<file path="config.mk">
export PLATFORM = asap7
export DESIGN_NAME = phy_tx_lane_sched_flat
export DESIGN_NICKNAME = d
export VERILOG_FILES = /design/src/rtl/phy_tx_lane_sched_if.sv /design/src/rtl/phy_tx_lane_sched.sv /design/src/flat_wrapper.sv
export SDC_FILE = /design/constraint.sdc
export NUM_CORES = 1
export LEC_CHECK = 0
export ABC_AREA = 1
export BUFFER_PORTS_ARGS = -buffer_cell BUFx4_ASAP7_75t_R
export CAP_MARGIN = 20
export CORE_MARGIN = 1
export CORE_UTILIZATION = 26
export CORNER = TC
export CTS_BUF_LIST = BUFx8_ASAP7_75t_R
export CTS_CLUSTER_DIAMETER = 25
export DETAILED_ROUTE_END_ITERATION = 8
export GPL_TIMING_DRIVEN = 0
export PLACE_DENSITY = 0.45
export SETUP_SLACK_MARGIN = 2.0
export SLEW_MARGIN = 10
export SYNTH_ARGS = -nofsm -noshare
export SYNTH_HDL_FRONTEND = slang
export SYNTH_SLANG_ARGS = --single-unit
</file>
<file path="constraint.sdc">
# times in ps, capacitances in fF
create_clock -name clk_32f -period 370 [get_ports clk_32f]
set_input_delay 18.5 -clock clk_32f [delete_from_list [all_inputs] [get_ports clk_32f]]
set_output_delay 18.5 -clock clk_32f [all_outputs]
set_load 5 [all_outputs]
</file>
<file path="src/rtl/phy_tx_lane_sched_if.sv">
// Bundle between the four lane sources and the TX byte-slot scheduler.
// The master side is the lane sources; the slave side is the scheduler.
interface phy_tx_lane_sched_if;
  logic [3:0] lane_en;
  logic [3:0] req;
  logic [7:0] in0;
  logic [7:0] in1;
  logic [7:0] in2;
  logic [7:0] in3;
  logic [3:0] gnt;
  logic [7:0] data_out;
  logic       valid_out;
  logic       IDLE;
  logic [1:0] lane_sel;
  logic       sync_done;

  modport master (
    output lane_en, req, in0, in1, in2, in3,
    input  gnt, data_out, valid_out, IDLE, lane_sel, sync_done
  );

  modport slave (
    input  lane_en, req, in0, in1, in2, in3,
    output gnt, data_out, valid_out, IDLE, lane_sel, sync_done
  );
endinterface

</file>
<file path="src/rtl/phy_tx_lane_sched.sv">
// Round-robin byte scheduler sharing one serial TX byte slot among four lanes.
// Sends COMMA training slots after reset, then one granted byte (or IDLE_CHAR) per slot.
module phy_tx_lane_sched #(
  parameter int         SLOT_CYCLES = 8,
  parameter int         SYNC_SLOTS  = 4,
  parameter logic [7:0] COMMA       = 8'hBC,
  parameter logic [7:0] IDLE_CHAR   = 8'h7C
) (
  input logic               clk_32f,
  input logic               rst,
  phy_tx_lane_sched_if.slave bus
);

  localparam int SCW = $clog2(SLOT_CYCLES);
  localparam int YCW = (SYNC_SLOTS > 1) ? $clog2(SYNC_SLOTS) : 1;
  localparam logic [SCW-1:0] SLOT_LAST = SCW'(SLOT_CYCLES - 1);
  localparam logic [YCW-1:0] SYNC_LAST = YCW'(SYNC_SLOTS - 1);

  typedef enum logic {SYNC, ACTIVE} state_t;

  state_t         state_reg;
  logic [SCW-1:0] slot_cnt_reg;
  logic [YCW-1:0] sync_cnt_reg;
  logic [1:0]     rr_ptr_reg;
  logic [3:0]     gnt_reg;
  logic [7:0]     data_out_reg;
  logic           valid_out_reg;
  logic           idle_reg;
  logic [1:0]     lane_sel_reg;
  logic           sync_done_reg;

  logic [7:0] lane_data [4];
  logic [3:0] elig;
  logic [1:0] cand_idx [4];
  logic [1:0] win;
  logic       found;
  logic       boundary;
  logic       do_arb;

  assign lane_data[0] = bus.in0;
  assign lane_data[1] = bus.in1;
  assign lane_data[2] = bus.in2;
  assign lane_data[3] = bus.in3;

  generate
    for (genvar gi = 0; gi < 4; gi++) begin : g_lane
      assign elig[gi]     = bus.req[gi] & bus.lane_en[gi];
      assign cand_idx[gi] = rr_ptr_reg + 2'(gi);
    end
  endgenerate

  // Scan from the farthest candidate down so the one nearest rr_ptr wins.
  always_comb begin
    found = 1'b0;
    win   = rr_ptr_reg;
    for (int k = 3; k >= 0; k--) begin
      if (elig[cand_idx[k]]) begin
        found = 1'b1;
        win   = cand_idx[k];
      end
    end
  end

  assign boundary = (slot_cnt_reg == SLOT_LAST);
  assign do_arb   = boundary && ((state_reg == ACTIVE) || (sync_cnt_reg == SYNC_LAST));

  always_ff @(posedge clk_32f or negedge rst) begin
    if (!rst) begin
      state_reg     <= SYNC;
      slot_cnt_reg  <= '0;
      sync_cnt_reg  <= '0;
      rr_ptr_reg    <= 2'd0;
      gnt_reg       <= 4'b0000;
      data_out_reg  <= COMMA;
      valid_out_reg <= 1'b0;
      idle_reg      <= 1'b1;
      lane_sel_reg  <= 2'd0;
      sync_done_reg <= 1'b0;
    end else begin
      slot_cnt_reg <= boundary ? '0 : slot_cnt_reg + SCW'(1);
      gnt_reg      <= 4'b0000;

      if (boundary && state_reg == SYNC) begin
        if (sync_cnt_reg == SYNC_LAST) begin
          state_reg     <= ACTIVE;
          sync_done_reg <= 1'b1;
        end else begin
          sync_cnt_reg <= sync_cnt_reg + YCW'(1);
          data_out_reg <= COMMA;
        end
      end

      if (do_arb) begin
        if (found) begin
          data_out_reg  <= lane_data[win];
          valid_out_reg <= 1'b1;
          idle_reg      <= 1'b0;
          lane_sel_reg  <= win;
          gnt_reg       <= 4'b0001 << win;
          rr_ptr_reg    <= win + 2'd1;
        end else begin
          data_out_reg  <= IDLE_CHAR;
          valid_out_reg <= 1'b0;
          idle_reg      <= 1'b1;
        end
      end
    end
  end

  assign bus.gnt       = gnt_reg;
  assign bus.data_out  = data_out_reg;
  assign bus.valid_out = valid_out_reg;
  assign bus.IDLE      = idle_reg;
  assign bus.lane_sel  = lane_sel_reg;
  assign bus.sync_done = sync_done_reg;

endmodule

</file>
<file path="src/flat_wrapper.sv">
// flat-port wrapper written by rule: the top's interface ports become plain ports
module phy_tx_lane_sched_flat 
#(
  parameter int         SLOT_CYCLES = 8,
  parameter int         SYNC_SLOTS  = 4,
  parameter logic [7:0] COMMA       = 8'hBC,
  parameter logic [7:0] IDLE_CHAR   = 8'h7C
)
  (clk_32f, rst, bus_lane_en, bus_req, bus_in0, bus_in1, bus_in2, bus_in3, bus_gnt, bus_data_out, bus_valid_out, bus_IDLE, bus_lane_sel, bus_sync_done);
  phy_tx_lane_sched_if bus_i ();
  input logic clk_32f;
  input logic rst;
  input wire logic [$bits(bus_i.lane_en)-1:0] bus_lane_en;
  input wire logic [$bits(bus_i.req)-1:0] bus_req;
  input wire logic [$bits(bus_i.in0)-1:0] bus_in0;
  input wire logic [$bits(bus_i.in1)-1:0] bus_in1;
  input wire logic [$bits(bus_i.in2)-1:0] bus_in2;
  input wire logic [$bits(bus_i.in3)-1:0] bus_in3;
  output wire logic [$bits(bus_i.gnt)-1:0] bus_gnt;
  output wire logic [$bits(bus_i.data_out)-1:0] bus_data_out;
  output wire logic [$bits(bus_i.valid_out)-1:0] bus_valid_out;
  output wire logic [$bits(bus_i.IDLE)-1:0] bus_IDLE;
  output wire logic [$bits(bus_i.lane_sel)-1:0] bus_lane_sel;
  output wire logic [$bits(bus_i.sync_done)-1:0] bus_sync_done;
  assign bus_i.lane_en = bus_lane_en;
  assign bus_i.req = bus_req;
  assign bus_i.in0 = bus_in0;
  assign bus_i.in1 = bus_in1;
  assign bus_i.in2 = bus_in2;
  assign bus_i.in3 = bus_in3;
  assign bus_gnt = bus_i.gnt;
  assign bus_data_out = bus_i.data_out;
  assign bus_valid_out = bus_i.valid_out;
  assign bus_IDLE = bus_i.IDLE;
  assign bus_lane_sel = bus_i.lane_sel;
  assign bus_sync_done = bus_i.sync_done;
  phy_tx_lane_sched #(.SLOT_CYCLES(SLOT_CYCLES), .SYNC_SLOTS(SYNC_SLOTS), .COMMA(COMMA), .IDLE_CHAR(IDLE_CHAR)) u_core (.clk_32f(clk_32f), .rst(rst), .bus(bus_i));
endmodule
</file>
# --- Word level (Yosys, flattened, before mapping) ---
# Index checks and enable logic that the tools add are counted.
# Widths: inputs -> output; s select.
word_totals:
  output_inout_bits: 17
  romBits: 0
  mem_count: 0
  word_cells: 67
  latchBits: 0
  ram_bits: 0
  ff_bits: 24
  input_bits: 42
op_classes:
  eq_ne: 3
  shift: 1
  n_mux: 28
  n_div: 0
  multipliers: 0
  magnitude_cmp: 5
  reduce_logical: 8
  n_bitwise: 7
  addsub: 6
op_table:
  columns: ["op", "count"]
  rows:
  - ["$mux 8", 6]
  - ["$bmux 8 s2", 1]
  - ["$lt 2x3->1 const B", 4]
  - ["$mux 1", 10]
  - ["$bmux 1 s2", 4]
  - ["$mux 2", 4]
  - ["$mux 4", 2]
  - ["$reduce_and 2->1", 4]
  - ["$add 2x1->2 const B", 3]
  - ["$add 2x2->2 const B", 2]
  - ["$and 1x1->1", 4]
  - ["$shl 1x2->4 const A", 1]
  - ["$add 3x1->3 const B", 1]
  - ["$eq 3x3->1 const B", 1]
  - ["$ge 3x3->1 const B", 1]
  - ["$mux 3", 1]
  - ["$not 2->3", 1]
  - ["$eq 2x2->1 const B", 1]
  - ["$logic_and 1x1->1", 2]
  - ["$ne 2x1->1 const B", 1]
  - ["$not 1->1", 2]
  - ["$reduce_bool 2->1", 1]
  - ["$logic_or 1x1->1", 1]

# --- Logic depth before layout (Yosys ltp) ---
# Gate-level depths: netlist of the first run.
depth:
  ltp_word: 13
  ltp_mapped: 12
  mapped_depth_nobuf: 11

# --- Worst setup path before layout of the first run ---
# OpenSTA, ideal clock, no wires.
synth_path:
  kind: "flip-flop to flip-flop"
  from: "register u_core.rr_ptr_reg[0]"
  to: "register u_core.rr_ptr_reg[1]"
  path_stages_with_launch: 11
  setup_ps: 28.6
  slack_ps: 35.9
  required_time_ps: 341.4
  path_buffers: 1
  t_arrival_ps: 305.5
  period_less_slack_ps: 334.1
  path_cell_list: "DFFASRHQNx1 > BUFx12f > AOI21x1 > NOR2x1 > AOI21x1 > OAI21x1 > AOI21x1 > NOR2x2 > NAND2x2 > INVx3 > AOI211x1"
synth_between:
  elab_chain_len: 8
  word_cells_on_any_way: 21
  cone_classes: "4 x add/sub; 16 x mux; 1 x reduce/logical"
synth_lines:
  columns: ["item", "line", "source"]
  rows:
  - ["from (decl)", "phy_tx_lane_sched.sv:24", "logic [1:0] rr_ptr_reg;"]
  - ["from (signal assigned)", "phy_tx_lane_sched.sv:100", "rr_ptr_reg <= win + 2'd1;"]
  - ["$add 2x2->2", "phy_tx_lane_sched.sv:48", "assign cand_idx[gi] = rr_ptr_reg + 2'(gi);"]
  - ["$bmux 1 s2", "phy_tx_lane_sched.sv:57", "if (elig[cand_idx[k]]) begin"]
  - ["$mux 1 (not written as such)", "phy_tx_lane_sched.sv:57", null]
  - ["$mux 2 / $mux 1 (equally long branches) (4 in a row)", "phy_tx_lane_sched.sv:57", null]
  - ["$add 2x1->2 / $reduce_and 2->1 (equally long branches)", null, null]
# Several ways; a longest one is shown, not always the timed one. The select of a mux whose other input is x is not followed.
# A chain may end at the register's enable or synchronous reset.

# --- Final worst setup path of the first run ---
layout_path:
  from: "register u_core.rr_ptr_reg[1]"
  to: "register u_core.data_out_reg[4] (netlist: u_core.bus.data_out[4])"
layout_between:
  elab_chain_len: 13
  word_cells_on_any_way: 25
  cone_classes: "3 x add/sub; 21 x mux; 1 x bitwise"
layout_lines:
  columns: ["item", "line", "source"]
  rows:
  - ["$add 2x2->2", "phy_tx_lane_sched.sv:48", null]
  - ["$bmux 1 s2", "phy_tx_lane_sched.sv:57", null]
  - ["$mux 1 (not written as such)", "phy_tx_lane_sched.sv:57", null]
  - ["$mux 2 (4 in a row)", "phy_tx_lane_sched.sv:57", null]
  - ["$not 2->3 (not written as such)", "phy_tx_lane_sched.sv:95", "data_out_reg <= lane_data[win];"]
  - ["$bmux 8 s2", "phy_tx_lane_sched.sv:95", null]
  - ["$mux 8 (not written as such) (2 in a row)", "phy_tx_lane_sched.sv:95", null]
  - ["$mux 8 *", "phy_tx_lane_sched.sv:94", "if (found) begin"]
  - ["$mux 8 *", "phy_tx_lane_sched.sv:93", "if (do_arb) begin"]
  - ["to (signal assigned)", "phy_tx_lane_sched.sv:95", null]
  - ["to (decl)", "phy_tx_lane_sched.sv:26", "logic [7:0] data_out_reg;"]
# Every way passes the cells marked *; elsewhere a longest branch is shown, timed or not. The select of a mux whose other input is x is not followed.

==> results of run 1 <==
power by group:
part / internal (mW) / total (mW) / switching (mW)
Sequential: 0.0974 / 0.110 / 0.0122
Combinational: 0.193 / 0.459 / 0.267
Clock: 0.0289 / 0.0557 / 0.0268
logic make-up after synthesis:
kind of cell | Yosys count
and+or+nand+nor | 68
AOI/OAI and AO/OA | 66
xor gates and xnor gates | 4
buffers and inverters | 37
other | 1
DFF | 24
routing by layer:
metal	wire length, um	part of all wire
M2	280	0.44
M3	285	0.45
M4	50	0.078
M5	22	0.034
M6	0	0
M7	0	0
worst reg2reg max path, stage by stage (launching register included):
cell and delay [ps]:
DFFASRHQNx1 69, BUFx3 37, INVx1 30, OAI21x1 18
NAND2x1 19, INVx1 12, NAND2x1 19, AOI21x1 19
NOR2x1 21, BUFx3 33, OA21x2 30, OAI21x1 12
AOI21x1 14
repair_timing:
action	CTS	global route
endpoints found under the hold margin	26	0
endpoints found under the setup margin	3	6
setup buffers	2	4
hold buffers	5	0
pin swaps	1	1
synth_stat cells:
master and count:
XOR2x2 2, DFFASRHQNx1 24, TIEHIx1 1, NOR3x1 2
XNOR2x2 1, INVx1 27, NOR2x2 2, AND2x2 7
BUFx3 2, BUFx12f 1, NAND2x2 2, BUFx2 2
OR3x1 14, AO21x1 8, INVx2 2, NOR2x1 16
INVx4 1, OA21x2 12, XOR2x1 1, AOI21x1 23
OAI21x1 22, AOI211x1 1, NAND3x1 12, AND3x1 3
NAND2x1 10, INVx3 2
worst max path at each step:
stage / end / slack, ps / cells past startpoint
after floorplan: u_core.rr_ptr_reg[1] / 36 / 10
after global placement: u_core.bus.data_out[1] / 0.7 / 10
after detailed placement: u_core.bus.data_out[1] / 0.06 / 10
after CTS: u_core.rr_ptr_reg[1] / 8 / 10
after global routing: u_core.bus.data_out[6] / 2 / 11
final: u_core.bus.data_out[4] / 20 / 12
per-stage QoR:
step | util | setup WS, ps
after floorplan | - | 35.9
after global placement | 0.354 | 0.698
after detailed placement | 0.354 | 0.0640
after CTS | 0.366 | 8.48
after global routing | 0.370 | 1.88
final | 0.370 | 20.1
final cells by class:
class,count,area (um2)
tap,74,2.16
clock buffer,3,0.525
clock inverter,1,0.0729
timing repair buffer,69,6.87
inverter,32,1.53
sequential,24,9.10
fill,540,63.2
buffer,5,0.583
multi-input combinational,138,15.2
tie,24,1.05
==> out/results.txt, run 1 <==
total negative slack: 0 ps
Fin Clk Skew: 2.37 ps
CTS H-tree depth: 1
cell taking the most area after synthesis: DFFASRHQNx1
largest cells by area after synthesis: DFFASRHQNx1 34%, AOI21x1 10%, OAI21x1 9.7%
Starting Density: 0.264
top cell type's share of synthesized area: 0.344
Slowest-stage cell, CP: DFFASRHQNx1
adder-cell share of the synthesized area: 0
P&R area growth vs syn: 40.2%
M2 Track Usage GR: 0.134
number of synthesized register bits: 24
Core Area: 100 um2
clk sinks: 24
Synth Warn #: 1
Slew Viols, Final: 0
Rel. slew slack: 0.739
share of post-route cells with drive strength above 1: 0.368
synthesized area per cell: 0.132 um2
Resize count post-CTS: 0
P_leak: 27.9 nW
Port Buf Inserts: 58
max FFs per register: 8
cell area power density: 16800 nW/um2
Final Wtd Congestion: 0.506
Period minus WS final: 350 ps
final std cells w/o fill: 370
Hold Crit Endpoint: u_core.bus.data_out[2]
Synth cell types: 26
Crit Path Category: flip-flop to flip-flop
CP startpoint: u_core.rr_ptr_reg[1]
Top delay family on crit path: buffers and inverters
slowest stage delay, CP: 69 ps
M3 GRT Util: 0.101
CTS clock-pin slew for the worst setup and hold paths: 19 ps
post-route ant nets: 0
most frequent cells in the layout: 58 x BUFx4, 27 x INVx1, 24 x DFFASRHQNx1, 24 x TIEHIx1, 23 x AOI21x1
die span in y: 12.1 um
placed insts: 355
Via density: 5.52
WL per Instance: 1.72 um
simple-gate share of the synthesized area: 0.272
worst hold slack: 0.219 ps
RR Endpoint: u_core.bus.data_out[4]
TritonCTS Buffers: 3
XOR/XNOR share of the synthesized area: 0.0248
DRC violations left: 0
global route overflow: 0
post-synthesis sequential area ratio: 0.344
largest family of logic cells by synthesized area: compound AO/OA/AOI/OAI gates
total track usage: 0.0548
post-synthesis compound-gate area fraction: 0.278
Power, Total: 625 uW
Register-to-Register Setup Slack: 20 ps
HP Class: input port to flip-flop
area of the mapped netlist: 26.5 um2
worst hold path depth: 3
TritonCTS clock tree: built
Syn Inst Count: 200
commonest non-fill, non-tap cell in the layout: BUFx4
RSZ-0062 raised after global routing: false
# rows: 37
Setup crit start kind: flip-flop
total routed wirelength: 638 um
Worst-Margin Slew: 83.5 ps
final setup fails: 0
Fmax: 2860 MHz
clock root cell: BUFx8
status: finished, final reports clean
hold path startpoint: bus_in0[2]
Worst Setup End Kind: flip-flop
number of detailed-route iterations in the first pass: 2
Worst Path Arrival: 379 ps
first-pass GRT wire length: 1020 um
CTS max path bufs: 2
RR Startpoint: u_core.rr_ptr_reg[1]
crit-path max FO: 10
Crit path buffers/inverters: 4
Detailed Route Iter0 Violations: 23
# diodes: 0
die area: 146 um2
fin crit share: 0.946
placed cell area: 35.5 um2
routed vias: 2044
Layout Nets: 339
vias in the first global route: 2001
max cap viols: 0
DP Wirelength: 491 um
GR peak layer: M2
Clk Latency, worst-skew pair: 47 ps
final hold violation count: 0
reg2reg path depth: 12
maximum number of pins on one net before global-route repair: 19
I/O pin count: 59
crit-path cells: BUFx3 -> INVx1 -> OAI21x1 -> NAND2x1 -> INVx1 -> NAND2x1 -> AOI21x1 -> NOR2x1 -> BUFx3 -> OA21x2 -> OAI21x1 -> AOI21x1
Worst VDD drop: 3.82 mV
die span in x: 12.1 um
Design Area, Final: 37.1 um2
Worst Path Required: 399 ps
M4 usage: 0.0224
No activity file was read; power rests on OpenSTA's default activity.
==> run 2, diff against run 1 <==
--- a/config.mk
+++ b/config.mk
@@ -5,7 +5,6 @@
 export SDC_FILE = /design/constraint.sdc
 export NUM_CORES = 1
 export LEC_CHECK = 0
-export ABC_AREA = 1
 export BUFFER_PORTS_ARGS = -buffer_cell BUFx4_ASAP7_75t_R
 export CAP_MARGIN = 20
 export CORE_MARGIN = 1
@@ -15,9 +14,10 @@
 export CTS_CLUSTER_DIAMETER = 25
 export DETAILED_ROUTE_END_ITERATION = 8
 export GPL_TIMING_DRIVEN = 0
-export PLACE_DENSITY = 0.45
+export PLACE_DENSITY = 0.46
 export SETUP_SLACK_MARGIN = 2.0
 export SLEW_MARGIN = 10
 export SYNTH_ARGS = -nofsm -noshare
 export SYNTH_HDL_FRONTEND = slang
 export SYNTH_SLANG_ARGS = --single-unit
+export TNS_END_PERCENT = 30
==> run 2 against run 1 <==
- synthesized cell count fell by 22%
- flip-flop and latch count did not move
- total power fell by 48%
- global-route usage rose by 0.059 points
- setup slack improved by 35 ps
- first-iteration DRC count fell by 17%
- combinational power fell by 61%
- critical endpoint is now u_core.bus.data_out[1]
==> out/results.txt, run 2 <==
status: finished, final reports clean
HP Class: input port to flip-flop
I/O pin count: 59
most numerous cell in the Yosys netlist: DFFASRHQNx1
Final Wtd Congestion: 0.512
number of synthesized register bits: 24
maximum number of pins on one net before global-route repair: 15
fin crit share: 0.851
die span in y: 11.1 um
Layout Nets: 288
max FFs per register: 8
final setup fails: 0
DRC violations left: 0
CTS max path bufs: 2
Clk Latency, worst-skew pair: 46 ps
number of detailed-route iterations in the first pass: 4
DP Wirelength: 425 um
routed vias: 1696
cell taking the most area after synthesis: DFFASRHQNx1
Slew Viols, Final: 0
# rows: 33
Fin Clk Skew: 1.85 ps
Crit Path Category: flip-flop to flip-flop
Syn Inst Count: 157
share of post-route cells with drive strength above 1: 0.451
top cell type's share of synthesized area: 0.419
Register-to-Register Setup Slack: 55 ps
Starting Density: 0.269
hold path startpoint: bus_in2[0]
Synth top cells by count: 24 x DFFASRHQNx1, 23 x INVx1, 20 x AND2x2, 15 x AO21x1, 13 x NAND2x1
RR Startpoint: u_core.slot_cnt_reg[0]
Fmax: 3180 MHz
first-pass GRT wire length: 856 um
Setup crit start kind: flip-flop
# diodes: 0
P_leak: 23.9 nW
crit-path max FO: 8
synthesized area per cell: 0.138 um2
Detailed Route Iter0 Violations: 19
TritonCTS Buffers: 3
Worst Path Arrival: 343 ps
max cap viols: 0
Period minus WS final: 315 ps
TritonCTS clock tree: built
die span in x: 11.1 um
Worst Path Required: 399 ps
ys async rst share: 1.00
cell area power density: 10400 nW/um2
Worst-Margin Slew: 84.0 ps
Rel. slew slack: 0.738
RSZ-0062 raised after global routing: false
commonest non-fill, non-tap cell in the layout: BUFx4
Worst VDD drop: 2.66 mV
WL per Instance: 1.77 um
clk sinks: 24
post-route ant nets: 0
Worst Setup End Kind: flip-flop
final hold violation count: 0
die area: 124 um2
clock root cell: BUFx8
Final Core Density: 0.387
post-synthesis sequential area ratio: 0.419
CTS H-tree depth: 1
global route overflow: 0
Synth Warn #: 1
Core Area: 80.8 um2
worst hold path depth: 3
CTS clock-pin slew for the worst setup and hold paths: 17 ps
top_reg_cell synth: DFFASRHQNx1
Post CTS Setup Buffer Count: 0
Port Buf Inserts: 58
largest cells by area after synthesis: DFFASRHQNx1 42%, AND2x2 8.1%, AO21x1 6.0%
reg2reg path depth: 8
area of the mapped netlist: 21.7 um2
Hold Crit Endpoint: u_core.bus.data_out[0]
CTS Hold Bufs: 3
P&R area growth vs syn: 44.2%
total track usage: 0.0554
vias in the first global route: 1640
total negative slack: 0 ps
most frequent cells in the layout: 58 x BUFx4, 24 x DFFASRHQNx1, 24 x TIEHIx1
Synth cell types: 32
RR Endpoint: u_core.bus.data_out[1]
Via density: 5.47
Resize count post-CTS: 0
worst hold slack: 4.17 ps
total routed wirelength: 549 um
run 2: changes by cell type after synthesis, moves of 3 or more:
cell     change
AND4x1       +4
AOI21x1     -19
OR4x1        +4
OA21x2       -6
OR3x1       -11
OAI21x1     -19
AO21x1       +7
NOR2x1      -12
AND2x2      +13
OA222x2      +5
NAND3x1     -11
INVx1        -4
NAND2x1      +3
run 2: worst max-delay path by stage:
stage                                      start                      to  slack [ps]  cells past startpoint
final                     u_core.slot_cnt_reg[0]  u_core.bus.data_out[1]          55                      8
after global routing      u_core.slot_cnt_reg[0]  u_core.bus.data_out[1]          42                      8
after CTS                   u_core.rr_ptr_reg[0]  u_core.bus.data_out[6]          53                      6
after detailed placement  u_core.slot_cnt_reg[0]  u_core.bus.data_out[0]          55                      7
after global placement    u_core.slot_cnt_reg[0]  u_core.bus.data_out[0]          55                      7
after floorplan           u_core.slot_cnt_reg[0]  u_core.bus.data_out[0]          74                      7
run 2: metrics by stage:
step	area [um2]	std cells	total power, mW	worst slack, ps
finish	31.3	310	0.326	55.3
CTS	31.3	310	0.330	53.0
floorplan	22.7	180	0.224	73.9
global route	31.3	310	0.340	41.8
detailed placement	30.6	304	0.278	54.6
global placement	30.6	304	0.278	54.7
run 2: layer usage:
| layer | wire [um] | part of all wire | track usage | vias up |
|---|---|---|---|---|
| M6 | 0 | 0 | 0 | 0 |
| M2 | 253 | 0.46 | 0.136 | 910 |
| M1 | - | - | - | 691 |
| M7 | 0 | 0 | 0 | - |
| M4 | 38 | 0.069 | 0.0193 | 22 |
| M3 | 241 | 0.44 | 0.101 | 73 |
| M5 | 15 | 0.027 | 0.0149 | 0 |
run 2: kinds of logic (layout without fill, tap and decap cells):
kind of cell | count (synthesis) | in the layout | share of synthesized area
AOI/OAI and AO/OA | 43 | 43 | 0.243
xor gates and xnor gates | 2 | 2 | 0.0148
buffers and inverters | 28 | 92 | 0.0678
DFF | 24 | 24 | 0.419
other | 1 | 24 | 0.00201
and+or+nand+nor | 59 | 59 | 0.253
run 2: power breakdown:
part,leakage [nW],switching [mW],internal [mW]
clock network,0.716,0.0235,0.0278
logic,19.0,0.0914,0.0866
registers,4.22,0.00966,0.0869
run 2: layout make-up:
class	instances	area, um2
sequential	24	9.10
multi-input combinational	104	11.1
clock buffer	3	0.525
inverter	23	1.01
buffer	5	0.467
timing repair buffer	61	6.14
fill	432	49.5
tap	66	1.92
tie	24	1.05
run 2: worst max-delay path, stage by stage, from the launching register on:
cell         delay (ps)
DFFASRHQNx1          78
OR3x1                39
BUFx6f               25
NOR2x2               24
NAND2x1              28
OR2x2                31
BUFx3                25
AOI21x1              17
OA31x2               28
==> run 3, diff against run 2 <==
--- a/config.mk
+++ b/config.mk
@@ -5,6 +5,7 @@
 export SDC_FILE = /design/constraint.sdc
 export NUM_CORES = 1
 export LEC_CHECK = 0
+export ABC_AREA = 1
 export BUFFER_PORTS_ARGS = -buffer_cell BUFx4_ASAP7_75t_R
 export CAP_MARGIN = 20
 export CORE_MARGIN = 1
@@ -14,7 +15,7 @@
 export CTS_CLUSTER_DIAMETER = 25
 export DETAILED_ROUTE_END_ITERATION = 8
 export GPL_TIMING_DRIVEN = 0
-export PLACE_DENSITY = 0.46
+export PLACE_DENSITY = 0.45
 export SETUP_SLACK_MARGIN = 2.0
 export SLEW_MARGIN = 10
 export SYNTH_ARGS = -nofsm -noshare
==> run 3 against run 2 <==
- routed wire length rose by 16%
- global-route usage is 0.059 points lower
- largest cell class unchanged
- non-clock buffer count is 7 higher
- final cell count up 19%
- combinational power increased to 2.6 times the previous value
- total power rose by 91%
- flip-flop and latch count stayed put
- utilization is 1.8 points lower
- setup slack got worse by 36 ps
- final area up 18%
==> out/results.txt, run 3 (synthesis results as in run 1) <==
status: finished, final reports clean
Detailed Route Iter0 Violations: 23
DRC violations left: 0
Port Buf Inserts: 58
Fmax: 2850 MHz
vias in the first global route: 2001
total track usage: 0.0548
Register-to-Register Setup Slack: 19 ps
Crit path buffers/inverters: 4
routed vias: 2049
Slew Viols, Final: 0
final setup fails: 0
Setup crit start kind: flip-flop
Period minus WS final: 351 ps
reg2reg path depth: 12
global route overflow: 0
hold path startpoint: bus_in0[2]
die area: 146 um2
Layout Nets: 338
Resize count post-CTS: 0
total negative slack: 0 ps
first-pass GRT wire length: 1020 um
die span in y: 12.1 um
worst hold path depth: 3
TritonCTS clock tree: built
Worst Setup End Kind: flip-flop
# fillers: 540
slowest stage delay, CP: 69 ps
fin crit share: 0.948
die span in x: 12.1 um
CTS H-tree depth: 1
TritonCTS Buffers: 3
I/O pin count: 59
P&R area growth vs syn: 39.8%
Hold Crit Endpoint: u_core.bus.data_out[2]
RR Endpoint: u_core.bus.data_out[4]
number of detailed-route iterations in the first pass: 2
commonest non-fill, non-tap cell in the layout: BUFx4
maximum number of pins on one net before global-route repair: 19
Worst Path Arrival: 380 ps
Clk Latency, worst-skew pair: 47 ps
max cap viols: 0
most frequent cells in the layout: 58 x BUFx4, 27 x INVx1, 24 x DFFASRHQNx1, 24 x TIEHIx1, 23 x AOI21x1
Rel. slew slack: 0.739
# rows: 37
Crit Path Category: flip-flop to flip-flop
WL per Instance: 1.73 um
RR Startpoint: u_core.rr_ptr_reg[1]
P_leak: 27.8 nW
max FFs per register: 8
CTS clock-pin slew for the worst setup and hold paths: 19 ps
RSZ-0062 raised after global routing: true
Power, Total: 623 uW
Worst-Margin Slew: 83.4 ps
Final Wtd Congestion: 0.506
Fin Clk Skew: 2.37 ps
post-route ant nets: 0
Starting Density: 0.264
Slowest-stage cell, CP: DFFASRHQNx1
crit-path max FO: 10
total routed wirelength: 639 um
crit-path cells: BUFx3 -> INVx1 -> OAI21x1 -> NAND2x1 -> INVx1 -> NAND2x1 -> AOI21x1 -> NOR2x1 -> BUFx3 -> OA21x2 -> OAI21x1 -> AOI21x1
Core Area: 100 um2
Via density: 5.55
clk sinks: 24
Worst VDD drop: 3.82 mV
Worst Path Required: 399 ps
clock root cell: BUFx8
CTS max path bufs: 2
# diodes: 0
HP Class: input port to flip-flop
DP Wirelength: 491 um
share of post-route cells with drive strength above 1: 0.366
final hold violation count: 0
Top delay family on crit path: buffers and inverters
cell area power density: 16800 nW/um2
-- run 3: changes by cell type in the layout (fill, tap and decap cells not counted), sizes merged, moves of 3 or more --
| cell | change |
|---|---|
| NAND3 | +11 |
| OA222 | -5 |
| OA21 | +6 |
| NOR2 | +13 |
| INV | +10 |
| AND2 | -13 |
| OAI21 | +19 |
| OR3 | +11 |
| OR4 | -4 |
| BUF | +7 |
| AO21 | -7 |
| AOI21 | +19 |
| AND4 | -4 |
| AND3 | -3 |
-- run 3: layout make-up --
| type | count | area, um2 | share of cell area |
|---|---|---|---|
| multi-input combinational | 138 | 15.2 | 0.411 |
| sequential | 24 | 9.10 | 0.246 |
| timing repair buffer | 68 | 6.78 | 0.183 |
| tap | 74 | 2.16 | 0.0583 |
| inverter | 32 | 1.53 | 0.0414 |
| tie | 24 | 1.05 | 0.0284 |
| buffer | 5 | 0.583 | 0.0158 |
| clock buffer | 3 | 0.525 | 0.0142 |
| clock inverter | 1 | 0.0729 | 0.00197 |
-- run 3: per-layer routing --
metal	vias to the layer above	GRT usage	wire, um
M1	823	-	-
M2	1090	0.134	280
M3	106	0.101	286
M4	30	0.0224	49
M5	0	0.0117	22
M6	0	0	0
M7	-	0	0
-- run 3: how the worst max path moves through the flow --
stage | start | end | slack (ps) | cells after the start
after CTS | u_core.rr_ptr_reg[0] | u_core.rr_ptr_reg[1] | 8 | 10
after global routing | u_core.rr_ptr_reg[0] | u_core.bus.data_out[4] | 1 | 11
after global placement | u_core.rr_ptr_reg[0] | u_core.bus.data_out[1] | 0.7 | 10
after detailed placement | u_core.rr_ptr_reg[0] | u_core.bus.data_out[1] | 0.06 | 10
final | u_core.rr_ptr_reg[1] | u_core.bus.data_out[4] | 19 | 12
after floorplan | u_core.rr_ptr_reg[0] | u_core.rr_ptr_reg[1] | 36 | 10
-- run 3: metrics by stage --
step                      utilization  setup slack, ps  instances  area [um2]  hold slack [ps]
after global routing            0.369             1.45        369        37.0             1.28
after CTS                       0.366             8.48        366        36.7            0.118
after floorplan                     -             35.9        223        27.5            -8.17
after global placement          0.354            0.698        355        35.5             33.9
final                           0.369             19.4        369        37.0            0.214
after detailed placement        0.354           0.0640        355        35.5             34.0
-- run 3: worst register-to-register path, stage delays in order (launching register included) --
cell and delay [ps]:
DFFASRHQNx1 69, BUFx3 37, INVx1 30, OAI21x1 18
NAND2x1 19, INVx1 12, NAND2x1 19, AOI21x1 19
NOR2x1 20, BUFx3 33, OA21x2 30, OAI21x1 12
AOI21x1 14
-- run 3: where the power goes --
group / internal, mW / switching (mW) / total [mW]
registers: 0.0974 / 0.0122 / 0.110
logic: 0.191 / 0.267 / 0.457
clock network: 0.0289 / 0.0268 / 0.0557
total: 0.317 / 0.306 / 0.623
-- run 3: what timing repair did --
action	in CTS	in global routing
hold buffers	5	0
pin swaps	1	1
setup buffers	2	3
hold endpoints to repair	26	0
setup endpoints to repair	3	6
